### src/rtl/systolic_skew_feeder_pkg.sv
// Shared definitions for the systolic skew feeder: FSM encoding, drain length and lane slicing.
`ifndef SA_PKG_SV
`define SA_PKG_SV

`define SA_LANE(idx, dw) ((idx)*(dw)) +: (dw)

package sa_pkg;

  typedef enum logic [2:0] {
    ST_IDLE  = 3'd0,
    ST_CLEAR = 3'd1,
    ST_FEED  = 3'd2,
    ST_DRAIN = 3'd3,
    ST_DONE  = 3'd4
  } sa_state_e;

  // Zero-fill length after the last beat: enough for the slowest lane to cross the whole grid.
  function automatic int drain_cycles(input int n);
    return 32'sd2 * n;
  endfunction

endpackage

`endif

### src/rtl/systolic_skew_feeder_skew_line.sv
// Fixed-depth shift register; one lane of the diagonal skew, shifting every cycle.
module skew_line #(
  parameter int DEPTH      = 1,
  parameter int DATA_WIDTH = 8
) (
  input  logic                  clk,
  input  logic                  reset_n,
  input  logic [DATA_WIDTH-1:0] i_push,
  output logic [DATA_WIDTH-1:0] o_tap
);

  logic [DATA_WIDTH-1:0] r_stage [DEPTH];

  // Shift chain: stage 0 takes the pushed value, the last stage drives the tap.
  always_ff @(posedge clk or negedge reset_n) begin
    if (!reset_n) begin
      for (int s = 0; s < DEPTH; s++) begin
        r_stage[s] <= {DATA_WIDTH{1'b0}};
      end
    end else begin
      r_stage[0] <= i_push;
      for (int s = 1; s < DEPTH; s++) begin
        r_stage[s] <= r_stage[s-1];
      end
    end
  end

  assign o_tap = r_stage[DEPTH-1];

endmodule

### src/rtl/systolic_skew_feeder.sv
// Input-staging stage for an NxN MAC grid: job sequencing FSM, bubble insertion and per-lane skew.
module systolic_skew_feeder
  import sa_pkg::*;
#(
  parameter int N          = 4,
  parameter int DATA_WIDTH = 8
) (
  input  logic                    clk,
  input  logic                    reset_n,
  input  logic                    in_valid,
  output logic                    in_ready,
  input  logic [N*DATA_WIDTH-1:0] in_a,
  input  logic [N*DATA_WIDTH-1:0] in_b,
  input  logic                    in_last,
  output logic [N*DATA_WIDTH-1:0] row_out,
  output logic [N*DATA_WIDTH-1:0] col_out,
  output logic                    array_clear,
  output logic                    busy,
  output logic                    done
);

  localparam int W     = N * DATA_WIDTH;
  localparam int DRAIN = drain_cycles(N);
  localparam int CW    = $clog2(DRAIN + 1);
  localparam logic [CW-1:0] DRAIN_LAST = CW'(DRAIN - 1);

  sa_state_e       r_state;
  sa_state_e       w_state_nxt;
  logic [CW-1:0]   r_drain_cnt;
  logic [CW-1:0]   w_drain_cnt_nxt;
  logic            r_in_ready;
  logic            r_busy;
  logic            r_array_clear;
  logic            r_done;
  logic            w_xfer;
  logic [W-1:0]    w_push_a;
  logic [W-1:0]    w_push_b;

  // r_in_ready mirrors (state == FEED), so the handshake never depends combinationally on in_valid.
  assign w_xfer = r_in_ready & in_valid;

  // Next-state and drain counter.
  always_comb begin
    w_state_nxt     = r_state;
    w_drain_cnt_nxt = r_drain_cnt;
    case (r_state)
      ST_IDLE: begin
        if (in_valid) begin
          w_state_nxt = ST_CLEAR;
        end else begin
          w_state_nxt = ST_IDLE;
        end
      end
      ST_CLEAR: w_state_nxt = ST_FEED;
      ST_FEED: begin
        if (w_xfer && in_last) begin
          w_state_nxt     = ST_DRAIN;
          w_drain_cnt_nxt = {CW{1'b0}};
        end else begin
          w_state_nxt = ST_FEED;
        end
      end
      ST_DRAIN: begin
        if (r_drain_cnt == DRAIN_LAST) begin
          w_state_nxt     = ST_DONE;
          w_drain_cnt_nxt = {CW{1'b0}};
        end else begin
          w_drain_cnt_nxt = r_drain_cnt + {{(CW-1){1'b0}}, 1'b1};
        end
      end
      ST_DONE: w_state_nxt = ST_IDLE;
      default: begin
        w_state_nxt     = ST_IDLE;
        w_drain_cnt_nxt = {CW{1'b0}};
      end
    endcase
  end

  // Anything other than an accepted beat enters the skew lines as a zero bubble.
  always_comb begin
    if (w_xfer) begin
      w_push_a = in_a;
      w_push_b = in_b;
    end else begin
      w_push_a = {W{1'b0}};
      w_push_b = {W{1'b0}};
    end
  end

  // State register and flag outputs registered from the next state.
  always_ff @(posedge clk or negedge reset_n) begin
    if (!reset_n) begin
      r_state       <= ST_IDLE;
      r_drain_cnt   <= {CW{1'b0}};
      r_in_ready    <= 1'b0;
      r_busy        <= 1'b0;
      r_array_clear <= 1'b0;
      r_done        <= 1'b0;
    end else begin
      r_state       <= w_state_nxt;
      r_drain_cnt   <= w_drain_cnt_nxt;
      r_in_ready    <= (w_state_nxt == ST_FEED);
      r_busy        <= (w_state_nxt != ST_IDLE);
      r_array_clear <= (w_state_nxt == ST_CLEAR);
      r_done        <= (w_state_nxt == ST_DONE);
    end
  end

  assign in_ready    = r_in_ready;
  assign busy        = r_busy;
  assign array_clear = r_array_clear;
  assign done        = r_done;

  for (genvar g = 0; g < N; g++) begin : g_lane
    skew_line #(.DEPTH(g + 1), .DATA_WIDTH(DATA_WIDTH)) u_skew_a (
      .clk     (clk),
      .reset_n (reset_n),
      .i_push  (w_push_a[`SA_LANE(g, DATA_WIDTH)]),
      .o_tap   (row_out[`SA_LANE(g, DATA_WIDTH)])
    );
    skew_line #(.DEPTH(g + 1), .DATA_WIDTH(DATA_WIDTH)) u_skew_b (
      .clk     (clk),
      .reset_n (reset_n),
      .i_push  (w_push_b[`SA_LANE(g, DATA_WIDTH)]),
      .o_tap   (col_out[`SA_LANE(g, DATA_WIDTH)])
    );
  end

endmodule

### config.mk
export PLATFORM = ihp-sg13g2
export DESIGN_NAME = systolic_skew_feeder
export DESIGN_NICKNAME = d
export VERILOG_FILES = /design/src/rtl/systolic_skew_feeder_pkg.sv /design/src/rtl/systolic_skew_feeder_skew_line.sv /design/src/rtl/systolic_skew_feeder.sv
export SDC_FILE = /design/constraint.sdc
export NUM_CORES = 1
export LEC_CHECK = 0
export ABC_CLOCK_PERIOD_IN_PS = 2000
export BUFFER_PORTS_ARGS = -buffer_cell sg13g2_buf_2
export CAP_MARGIN = 20
export CORE_UTILIZATION = 45
export CTS_CLUSTER_SIZE = 5
export DETAILED_ROUTE_END_ITERATION = 12
export GPL_TIMING_DRIVEN = 0
export PLACE_DENSITY = 0.7
export SLEW_MARGIN = 20
export SYNTH_ARGS = -nofsm -noshare
export SYNTH_HDL_FRONTEND = slang
export SYNTH_SLANG_ARGS = --single-unit
### constraint.sdc
create_clock -name clk -period 2 [get_ports clk]
set_input_delay 0.3 -clock clk [delete_from_list [all_inputs] [get_ports clk]]
set_output_delay 0.3 -clock clk [all_outputs]
set_load 0.03 [all_outputs]
## Yosys cells after proc, flatten, opt, wreduce, memory -nomap -nowiden

Index checks and enable logic that the tools add are counted.

| storage, ports and cells | value |
|---|---|
| register bits | 171 |
| bits of input ports | 68 |
| logic and storage cells | 52 |

| operators by class | value |
|---|---|
| add/sub/neg operators | 1 |
| eq/ne operators | 9 |
| mux-type cells | 9 |
| bitwise logic cells | 2 |
| reduce and logical (&&, ||, !) cells | 5 |

Operators by type and width:

| kind | number |
|---|---|
| $mux 32 | 2 |
| $pmux 3 s4 | 1 |
| $pmux 4 s3 | 1 |
| $eq 3x2->1 const B | 3 |
| $mux 4 | 2 |
| $eq 3x1->1 const B | 2 |
| $eq 3x3->1 const B | 2 |
| $add 4x1->4 const B | 1 |
| $eq 4x3->1 const B | 1 |
| $logic_not 3->1 | 1 |
| $mux 3 | 1 |
| $reduce_bool 3->1 | 1 |
| $reduce_or 3->1 | 1 |
| $mux 1 | 2 |
| $ne 2x2->1 const B | 1 |
| $reduce_and 2->1 | 1 |
| $and 1x1->1 | 1 |
| $logic_and 1x1->1 | 1 |
| $not 1->1 | 1 |

## Depth between registers and ports, before layout

Gate-level depths: netlist of the first run.

| logic depth | value |
|---|---|
| depth in word-level cells | 5 |
| mapped depth | 5 |
| depth with buffers taken out | 4 |

## Hierarchy

A second synthesis of the first run with hierarchy kept.

| unflattened totals | value |
|---|---|
| cell total of the unflattened synthesis | 333 |
| area total of the unflattened synthesis | 9,772.2 um^2 |

By module, submodules not included:

| module | times used | cells each | area an instance (um^2) |
|---|---|---|---|
| skew_line (g_lane[3].u_skew_a ...) | 2 | 40 | 1,625.7 |
| skew_line (g_lane[2].u_skew_a ...) | 2 | 32 | 1,233.8 |
| skew_line (g_lane[1].u_skew_a ...) | 2 | 24 | 841.9 |
| systolic_skew_feeder | 1 | 125 | 1,585.7 |
| skew_line (g_lane[0].u_skew_a ...) | 2 | 8 | 391.9 |

## Worst setup path after synthesis of the first run

Ideal clock, no wire load.

| timing | value |
|---|---|
| path kind | reg-to-reg |
| start | reg r_in_ready (netlist: in_ready) |
| end | reg g_lane[0].u_skew_a.r_stage, in the netlist g_lane[0].u_skew_a.o_tap[0] |
| library setup time | 0.116 ns |
| arrival time | 0.688 ns |
| data required time | 1.884 ns |
| slack | 1.196 ns |
| cell stages (with the launch flop) | 5 |
| path buffers | 2 |
| period minus slack after synthesis | 0.804 ns |
| path through | dfrbpq_1 > and2_1 > buf_2 > buf_2 > and2_1 |

| on the way | value |
|---|---|
| cells in the longest elaborated chain, start to end | 2 |

RTL lines:

| what | line | source |
|---|---|---|
| start: declaration | systolic_skew_feeder.sv:31 | `logic r_in_ready;` |
| start signal: assignment | systolic_skew_feeder.sv:102 | `r_in_ready <= (w_state_nxt == ST_FEED);` |
| $and 1x1->1 | systolic_skew_feeder.sv:40 | `assign w_xfer = r_in_ready & in_valid;` |
| $mux 32 | systolic_skew_feeder.sv:81 | `if (w_xfer) begin` |
| net g_lane[0].u_skew_a.i_push[0] | systolic_skew_feeder_skew_line.sv:8 | `input logic [DATA_WIDTH-1:0] i_push,` |
| end signal: indexed assignment | systolic_skew_feeder_skew_line.sv:18 | `r_stage[s] <= {DATA_WIDTH{1'b0}};` |
| end signal: indexed assignment | systolic_skew_feeder_skew_line.sv:23 | `r_stage[s] <= r_stage[s-1];` |
| end: declaration | systolic_skew_feeder_skew_line.sv:12 | `logic [DATA_WIDTH-1:0] r_stage [DEPTH];` |

The timed path passes the listed nets, and every way through them passes these cells.
A chain may end at the register's enable or synchronous reset.

==> results.yml, run 1 <==
run_status:
  status: "complete, but fails checks"
  violations: "max-fanout violations"
global_route:
  grt_overflow: 0
  track_usage_pct: 6.132
  grt_first_pass_wirelength_mm: 22.27
  grt_pass1_vias: 3033
  antenna_found_initial: 0
  grt_max_degree: 17
clock_network:
  cts_sinks: 170
  cts.clk_slew.worst_paths_ns: 0.03
  cts_buffer_depth: 3
  cts_resized: 0
  cts_setup_buffers: 0
  cts_hold_buf: 0
  h-tree-depth: 5
  clk_latency_ns: 0.37
  root_buffer: "buf_8"
  cts_tree: "built"
  cts_buffers: 49
sta:
  tightestPinTransition_ns: 0.2501
  fmax_ghz: 0.7941
  drv_fanout: 1
  hold_viol: 0
  tns_ns: 0
  min_period_over_period_pct: 62.96
  max_slew_margin_pct: 90.03
  whs_ns: 0.08332
  skew_ns: 0.01152
  setup_viol: 0
  slew_viol_final: 0
  fin_crit_ns: 1.259
  rsz0062_at_grt: "no"
setup_path:
  cpPeakStageDelay_ns: 0.25
  endpoint_kind: "async pin"
  crit_path_top_delay_cell: "buf_1"
  crit_chain: "buf_2, buf_1, buf_1, buf_1, buf_1, buf_1"
  worstSetupPathType: "in -> async"
  arrival_ns: 1.44
  cp_max_fo: 8
  cpMostUsedCell: "buf_1"
  cp.required_ns: 2.18
  worstSetupStartpointType: "input port"
placed_design:
  io_buffers: 135
  post-dp-hpwl_mm: 10.73
  placed_cells: 508
  gp_congestion: 0.5840
pwr:
  p_leak_nw: 627.6
  power_mw: 9.804
  ir_drop_uv: 6800
  powerDensity_nw_per_um2: 764.8
logic_synthesis:
  yosysTopAreaCell: "dfrbpq_1"
  synth.area.top_cells: "dfrbpq_1 85%, and2_1 6.2%, buf_1 3.6%"
  synth-compound-area-share_pct: 1.561
  syn_inst: 335
  synth_mux_area_share_pct: 0.1859
  synth.distinct_cells: 20
  syn_area_per_cell_um2: 29.13
  yosysSeqAreaShare_pct: 85.33
  yosysWarnings: 1
  ys_seq_elements: 170
  synth-xor-area-share_pct: 0
  synthSimpleGateAreaFrac_pct: 7.920
  synth_area_um2: 9760
  synth.top_cell.area_share_pct: 85.33
  synth_comb_area_leader: "simple AND/OR/NAND/NOR gates"
  syn_nets: 403
job:
  maxCapViolations: 0
finish:
  fillers: 984
  drive_above_1_share_pct: 34.04
  final_cell_mix: "170 x dfrbpq_1, 142 x buf_2, 87 x buf_1"
  area_growth_pct: 31.34
  n_antenna_cell: 0
  stdcell_count: 567
  final_nets: 627
  final_common_cell: "dfrbpq_1"
  final_util_pct: 60.76
floorplan:
  rows: 38
  die_h_um: 182.3
  initial_core_util_pct: 46.26
  n_tap_cell: 0
  ios: 136
  die_x_um: 182.3
  die-area_um2: 33220
  fp.coreArea_um2: 21100
detailed_routing:
  avgRoutedWirePerCell_um: 25.87
  vias: 2850
  dr.pass1.iters: 4
  drt_iter0_markers: 133
  wl_metal4_um: 154
  drc_errors: 0
  wl_metal2_mm: 8.775
  metal3_length_mm: 5.736
  ant_nets: 0
  wl_mm: 14.67
  vias_per_cell: 5.026
worst_hold_path:
  hold_path_class: "in -> reg"
## metrics by stage
step,instance area (µm²),setup WS (ns)
6_report,12820,0.7408
5_1_grt,12820,0.5925
4_1_cts,12820,0.6844
3_5_place_dp,11260,0.3159
3_3_place_gp,10980,-0.4258
2_1_floorplan,9760,1.196
## registers in the layout, summed over array words and instances, names as in the netlist
| signal | flops |
|---|---|
| array_clear | 1 |
| busy | 1 |
| done | 1 |
| g_lane.u_skew_a.o_tap | 32 |
| g_lane.u_skew_a.r_stage | 48 |
| g_lane.u_skew_b.o_tap | 32 |
| g_lane.u_skew_b.r_stage | 48 |
| in_ready | 1 |
| r_drain_cnt | 4 |
| r_state | 2 |
## per-layer routing
layer	global-route usage (%)	part of all wire (%)	vias to the layer above
Metal1	-	-	1616
Metal2	16.99	60	1203
Metal3	8.517	39	31
Metal4	0	1.1	0
Metal5	0	0	-
## synthesized netlist by cell type (all sizes together)
library cell and count:
a21o 1, a21oi 6, a22oi 2, and2 67
buf 58, dfrbpq 170, inv 4, mux2 1
nand2 7, nand2b 1, nand3 1, nand3b 1
nand4 1, nor2 2, nor2b 1, nor3 3
nor4 2, o21ai 7
## final timing paths
kind,start,to,slack [ns],cells after the start
hold reg to reg,g_lane[3].u_skew_b.r_stage[13]$_DFF_PN0_,g_lane[3].u_skew_b.o_tap[5]$_DFF_PN0_,0.18,0
min in group asynchronous,reset_n,g_lane[3].u_skew_b.r_stage[29]$_DFF_PN0_,0.47,3
setup / recovery,reset_n,g_lane[2].u_skew_a.r_stage[19]$_DFF_PN0_,0.74,6
hold / removal,in_b[5],g_lane[0].u_skew_b.o_tap[5]$_DFF_PN0_,0.08,2
setup reg to reg,in_ready$_DFF_PN0_,g_lane[1].u_skew_a.r_stage[13]$_DFF_PN0_,0.88,6
max in group clk,in_ready$_DFF_PN0_,g_lane[1].u_skew_a.r_stage[13]$_DFF_PN0_,0.88,6
## kinds of logic after synthesis
group | after synthesis
muxes | 1
AOI/OAI and AO/OA | 16
buffers and inverters | 62
DFF | 170
and+or+nand+nor | 86
## final cells by class
type | count | area (µm²) | area share, %
plain buffers | 58 | 466.3 | 3.638
inverters | 4 | 21.77 | 0.1699
clock buffers | 49 | 1504 | 11.73
multi-input cells | 103 | 943.5 | 7.360
flip-flops and latches | 170 | 8328 | 64.97
repair buffers | 173 | 1501 | 11.71
clock inverters | 10 | 54.43 | 0.4246
## worst max-delay path, delay by kind of cell
| family | cells | cell delay, ns |
|---|---|---|
| buffers and inverters | 6 | 1.14 |
## where the power goes
| group | internal [mW] | switching [mW] |
|---|---|---|
| sequential | 5.35 | 0.0908 |
| clock | 2.38 | 1.04 |
| combinational | 0.398 | 0.534 |
| total | 8.13 | 1.67 |
(Power assumes the default switching activity.)
==> run 2: changes to the inputs <==
Settings changed: ABC_CLOCK_PERIOD_IN_PS 2000 to 1200.
Clock period 2 ns to 1.2 ns, I/O delays scaled along.
==> run 2 against run 1 <==
  * The run still ends with max-fanout violations unresolved
  * Register-to-register slack lost 0.74 ns
  * Via count is 11% higher
  * Sequential power up 67%
  * Die area unchanged
  * Wire length is 11% higher
  * Sequential share of layout area fell by 4.9 points
  * Largest cell class unchanged
  * Cell area is 8.2% higher
  * Final cell count rose by 11%
==> results.yml, run 2 (synthesis results as in run 1) <==
run_status:
  status: "complete, but fails checks"
  violations: "max-fanout violations"
setup_path:
  worstRegToRegCells: 6
  cp.depth: 6
  rrSetupSlack_ns: 0.14
  crit_path_top_delay_cell: "dfrbpq_1"
  crit_end: "g_lane[3].u_skew_b.r_stage[27]$_DFF_PN0_"
  worstSetupPathType: "reg -> reg"
  reg2reg_from: "in_ready$_DFF_PN0_"
  cp_num_buf_inv: 4
  worstSetupStartpointType: "flop"
  cp_top_family: "buffers and inverters"
  r2r-end: "g_lane[3].u_skew_b.r_stage[27]$_DFF_PN0_"
  crit_chain: "and2_1, buf_2, buf_2, buf_2, buf_1, and2_1"
  cp.required_ns: 1.44
  cpMostUsedCell: "buf_2"
  cpPeakStageDelay_ns: 0.20
  crit_start: "in_ready$_DFF_PN0_"
  arrival_ns: 1.30
  cp_max_fo: 8
  endpoint_kind: "flop"
pwr:
  p_switching_mw: 2.849
  p_leak_nw: 590.2
  p_comb_share_pct: 10.3
  ir_drop_uv: 14910
  clkPwrFrac_pct: 34.7
  seqPwrFrac_pct: 54.9
  p_int_mw: 13.67
  sw_frac_of_total_pct: 17.25
  powerDensity_nw_per_um2: 1191
floorplan:
  rows: 38
  n_tap_cell: 0
  die_x_um: 182.3
  initial_core_util_pct: 46.26
  fp.coreArea_um2: 21100
  ios: 136
  die-area_um2: 33220
  die_h_um: 182.3
clock_network:
  root_buffer: "buf_8"
  cts_tree: "built"
  h-tree-depth: 5
  cts_buffers: 49
  cts_setup_buffers: 0
  cts_buffer_depth: 3
  clk_latency_ns: 0.37
  cts_sinks: 170
  cts.clk_slew.worst_paths_ns: 0.03
sta:
  min_period_over_period_pct: 88.59
  max_slew_margin_pct: 90.26
  setup_viol: 0
  tightestPinTransition_ns: 0.2442
  skew_ns: 0.01285
  fin_crit_ns: 1.063
  rsz0062_at_grt: "no"
  drv_fanout: 1
  fmax_ghz: 0.9406
  hold_viol: 0
  slew_viol_final: 0
worst_hold_path:
  hold_path_class: "in -> reg"
placed_design:
  post-dp-hpwl_mm: 10.73
  io_buffers: 135
  placed_cells: 508
  gp_congestion: 0.5840
  dpl_cell_area_um2: 11260
detailed_routing:
  wl_mm: 16.31
  vias_per_cell: 5.013
  avgRoutedWirePerCell_um: 25.85
  drc_errors: 0
  drt_iter0_markers: 135
  vias: 3163
  dr.pass1.iters: 4
  ant_nets: 0
finish:
  area_growth_pct: 42.11
  reg_top3: "g_lane.u_skew_a.r_stage x48, g_lane.u_skew_b.r_stage x48"
  multiInputGateArea_um2: 943.5
  final_nets: 691
  final_common_cell: "dfrbpq_1"
  n_antenna_cell: 0
  drive_above_1_share_pct: 31.06
  stdcell_count: 631
  register_area_um2: 8328
  post-route-cell-area_um2: 13870
  final_cell_mix: "170 x dfrbpq_1, 145 x buf_2, 84 x buf_1"
  fillers: 885
global_route:
  track_usage_pct: 6.746
  grt_pass1_vias: 3347
  grt_first_pass_wirelength_mm: 24.88
  grt_max_degree: 17
  grt_overflow: 0
  antenna_found_initial: 0
job:
  maxCapViolations: 0
==> run 2: changes by cell type in the layout (fill, tap and decap cells not counted) <==
cell | previous run | this run
buf_2 | 142 | 145
dlygate4sd3_1 | 0 | 64
buf_1 | 87 | 84
==> run 2: layer usage <==
| layer | wire (µm) | share of wire, % | up-vias | global-route usage, % |
|---|---|---|---|---|
| Metal1 | - | - | 1743 | - |
| Metal4 | 176 | 1.1 | 0 | 0 |
| Metal5 | 0 | 0 | - | 0 |
| Metal3 | 6011 | 37 | 35 | 8.839 |
| Metal2 | 10120 | 62 | 1385 | 19.38 |
==> run 2: cell type report <==
| class | count | share of cell area [%] |
|---|---|---|
| Sequential cell | 170 | 60.05 |
| Clock buffer | 49 | 10.85 |
| Clock inverter | 10 | 0.3925 |
| Inverter | 4 | 0.1570 |
| Buffer | 58 | 3.362 |
| Timing Repair Buffer | 237 | 18.39 |
| Multi-Input combinational cell | 103 | 6.803 |
==> run 2: worst min path at each step <==
stage / from / end / slack [ns] / depth (start not counted)
2_1_floorplan: g_lane[1].u_skew_a.r_stage[8]$_DFF_PN0_ / g_lane[1].u_skew_a.o_tap[0]$_DFF_PN0_ / 0.18 / 0
3_3_place_gp: g_lane[3].u_skew_b.r_stage[20]$_DFF_PN0_ / g_lane[3].u_skew_b.r_stage[12]$_DFF_PN0_ / 0.18 / 0
3_5_place_dp: g_lane[1].u_skew_b.r_stage[14]$_DFF_PN0_ / g_lane[1].u_skew_b.o_tap[6]$_DFF_PN0_ / 0.18 / 0
4_1_cts: in_valid / busy$_DFF_PN0_ / 0.07 / 3
5_1_grt: in_valid / array_clear$_DFF_PN0_ / 0.09 / 3
6_report: in_valid / busy$_DFF_PN0_ / 0.09 / 3
==> run 2: per-stage QoR <==
step / worst slack, ns / utilization, % / hold slack (ns) / total power [mW] / TNS (ns)
after global routing: 0.02817 / 65.74 / 0.08788 / 17.06 / 0
after global placement: -1.106 / 52.06 / 0.1836 / 10.60 / -178.10
after CTS: 0.004413 / 65.71 / 0.06903 / 16.60 / 0
after floorplan: 0.3964 / - / 0.1836 / 10.05 / 0
final: 0.1369 / 65.74 / 0.08544 / 16.52 / 0
after detailed placement: -0.3641 / 53.37 / 0.1842 / 10.71 / -7.327
==> run 2: power by group through the flow <==
stage,combinational [mW],clock [mW],sequential (mW)
2_1_floorplan,0.852,0,9.20
3_3_place_gp,1.45,0,9.14
3_5_place_dp,1.57,0,9.14
4_1_cts,1.71,5.81,9.08
5_1_grt,1.84,6.09,9.13
6_report,1.70,5.74,9.08
==> run 2: worst register-to-register path, stage delays in order, from the launching register on <==
cell,delay [ns]
dfrbpq_1,0.20
and2_1,0.10
buf_2,0.09
buf_2,0.15
buf_2,0.12
buf_1,0.16
and2_1,0.13
==> run 2: what timing repair did <==
item	in CTS	in global routing
resized for setup	0	3
hold endpoints to repair	64	0
setup endpoints to repair	0	56
hold buffers	64	0
==> run 3: changes to the inputs <==
Settings changed: ABC_AREA from default to 1.
==> run 3 against run 2 <==
  * The flow still finishes with violations (max-fanout violations)
  * Register-to-register slack better by 0.08 ns
  * Clock-buffer cell count stayed put
  * Synthesized area shrank 1.2%
  * Critical path depth rose by 2
==> results.yml, run 3 <==
floorplan:
  rows: 38
  ios: 136
  n_tap_cell: 0
  die_x_um: 181.4
  fp.coreArea_um2: 20960
  die_h_um: 181.4
  initial_core_util_pct: 46.02
  die-area_um2: 32910
finish:
  area_growth_pct: 42.66
  final_cell_mix: "170 x dfrbpq_1, 143 x buf_2, 84 x buf_1"
  fillers: 892
  final_util_pct: 65.65
  n_antenna_cell: 0
  register_area_um2: 8328
  reg_top3: "g_lane.u_skew_a.r_stage x48, g_lane.u_skew_b.r_stage x48"
  drive_above_1_share_pct: 30.99
  final_nets: 686
  final_common_cell: "dfrbpq_1"
  multiInputGateArea_um2: 865.5
setup_path:
  worstSetupPathType: "in -> reg"
  worstSetupStartpointType: "input port"
  cp_top_family: "buffers and inverters"
  crit_path_top_delay_cell: "dlygate4sd3_1"
  cp.required_ns: 1.44
  cpMostUsedCell: "buf_2"
  endpoint_kind: "flop"
  arrival_ns: 1.29
  cpPeakStageDelay_ns: 0.36
  cp_max_fo: 8
  crit_chain: "dlygate4sd3_1, buf_2, nand2_1, buf_2, buf_2, buf_2, buf_1, nor2b_1"
  cp_num_buf_inv: 6
logic_synthesis:
  synth.area.top_cells: "dfrbpq_1 86%, nor2b_1 6.0%, buf_1 3.6%"
  synth-main-ff-cell: "dfrbpq_1"
  synth.distinct_cells: 15
  ys_seq_elements: 170
  yosysSeqAreaShare_pct: 86.34
  yosysWarnings: 1
  syn_nets: 398
  yosysMostFrequentCell: "dfrbpq_1"
  synth_top_cells_by_count: "170 x dfrbpq_1, 64 x nor2b_1, 48 x buf_1"
  yosysTopAreaCell: "dfrbpq_1"
  synth_area_um2: 9645
  syn_inst: 330
  synth.top_cell.area_share_pct: 86.34
  syn_area_per_cell_um2: 29.23
run_status:
  violations: "max-fanout violations"
  status: "complete, but fails checks"
clock_network:
  h-tree-depth: 5
  cts.clk_slew.worst_paths_ns: 0.02
  cts_buffer_depth: 3
  clk_latency_ns: 0.37
  cts_buffers: 49
  cts_setup_buffers: 0
  cts_tree: "built"
  cts_sinks: 170
  root_buffer: "buf_8"
sta:
  slew_viol_final: 0
  fmax_ghz: 0.9558
  fin_crit_ns: 1.046
  hold_viol: 0
  min_period_over_period_pct: 87.18
  rsz0062_at_grt: "no"
  drv_fanout: 1
  max_slew_margin_pct: 90.89
  setup_viol: 0
  whs_ns: 0.1297
  skew_ns: 0.02180
  tns_ns: 0
  tightestPinTransition_ns: 0.2284
detailed_routing:
  vias: 3045
  ant_nets: 0
  metal3_length_mm: 5.896
  vias_per_cell: 4.864
  avgRoutedWirePerCell_um: 25.33
  drt_iter0_markers: 149
  wl_mm: 15.86
  dr.pass1.iters: 4
  wl_metal4_um: 149
  drc_errors: 0
  wl_metal2_mm: 9.813
placed_design:
  gp_congestion: 0.5541
  post-dp-hpwl_mm: 10.49
  io_buffers: 135
global_route:
  grt_overflow: 0
  grt_max_degree: 17
  antenna_found_initial: 0
  grt_pass1_vias: 3335
  grt_first_pass_wirelength_mm: 24.31
  track_usage_pct: 6.674
worst_hold_path:
  hold_path_class: "in -> reg"
job:
  maxCapViolations: 0
pwr:
  p_leak_nw: 585.5
  ir_drop_uv: 10160
  powerDensity_nw_per_um2: 1180
## run 3: worst reg2reg max path, stage delays in order, from the launching register on
cell and delay, ns:
dfrbpq_1 0.19, nand2_1 0.06, buf_2 0.10, buf_2 0.15
buf_2 0.12, buf_1 0.15, nor2b_1 0.10
## run 3: cell families after synthesis
| kind of cell | synth area share, % |
|---|---|
| and+or+nand+nor | 8.785 |
| DFF | 86.34 |
| buffers and inverters | 4.684 |
| AOI/OAI and AO/OA | 0.1881 |
## run 3: final timing paths
| path | start | to | slack [ns] | cells past startpoint |
|---|---|---|---|---|
| max | in_valid | g_lane[1].u_skew_b.r_stage[15]$_DFF_PN0_ | 0.15 | 8 |
| max reg2reg | in_ready$_DFF_PN0_ | g_lane[1].u_skew_b.r_stage[15]$_DFF_PN0_ | 0.22 | 6 |
| min in group asynchronous | reset_n | r_drain_cnt[2]$_DFFE_PN0P_ | 0.29 | 3 |
| min | in_last | in_ready$_DFF_PN0_ | 0.13 | 4 |
| min reg2reg | g_lane[3].u_skew_a.r_stage[23]$_DFF_PN0_ | g_lane[3].u_skew_a.r_stage[15]$_DFF_PN0_ | 0.18 | 0 |
| max in group asynchronous | reset_n | g_lane[1].u_skew_a.r_stage[8]$_DFF_PN0_ | 0.28 | 5 |
## run 3: layout make-up
| class | instances | share of cell area, % |
|---|---|---|
| inverters | 7 | 0.2901 |
| multi-input cells | 98 | 6.290 |
| repair buffers | 237 | 18.58 |
| clock buffers | 49 | 10.93 |
| flip-flops and latches | 170 | 60.52 |
| plain buffers | 55 | 2.993 |
| clock inverters | 10 | 0.3956 |
## run 3: metrics by stage
step | cell area (µm²) | power [mW] | cells | setup slack, ns
after floorplan | 9645 | 9.834 | 330 | 0.4262
after global placement | 10870 | 10.37 | 465 | -1.142
after detailed placement | 11140 | 10.47 | 502 | -0.1472
after CTS | 13760 | 16.36 | 626 | 0.02046
after global routing | 13760 | 16.78 | 626 | 0.09609
final | 13760 | 16.24 | 626 | 0.1538
## run 3: power by group
group          switching, mW  internal, mW  total (mW)
Sequential             0.139          8.90        9.04
Clock                   1.74          3.97        5.72
Combinational          0.867         0.619        1.49
Total                   2.75          13.5        16.2
## run 3: what timing repair did
action,CTS,global route
hold endpoints to repair,65,0
endpoints found under the setup margin,0,12
gates resized for setup,0,1
hold buffers,65,0
## run 3: routing by layer
metal / global-route usage [%] / part of all wire (%) / vias up
Metal1: - / - / 1711
Metal2: 19.02 / 62 / 1308
Metal3: 8.903 / 37 / 26
Metal4: 0 / 0.94 / 0
Metal5: 0 / 0 / -
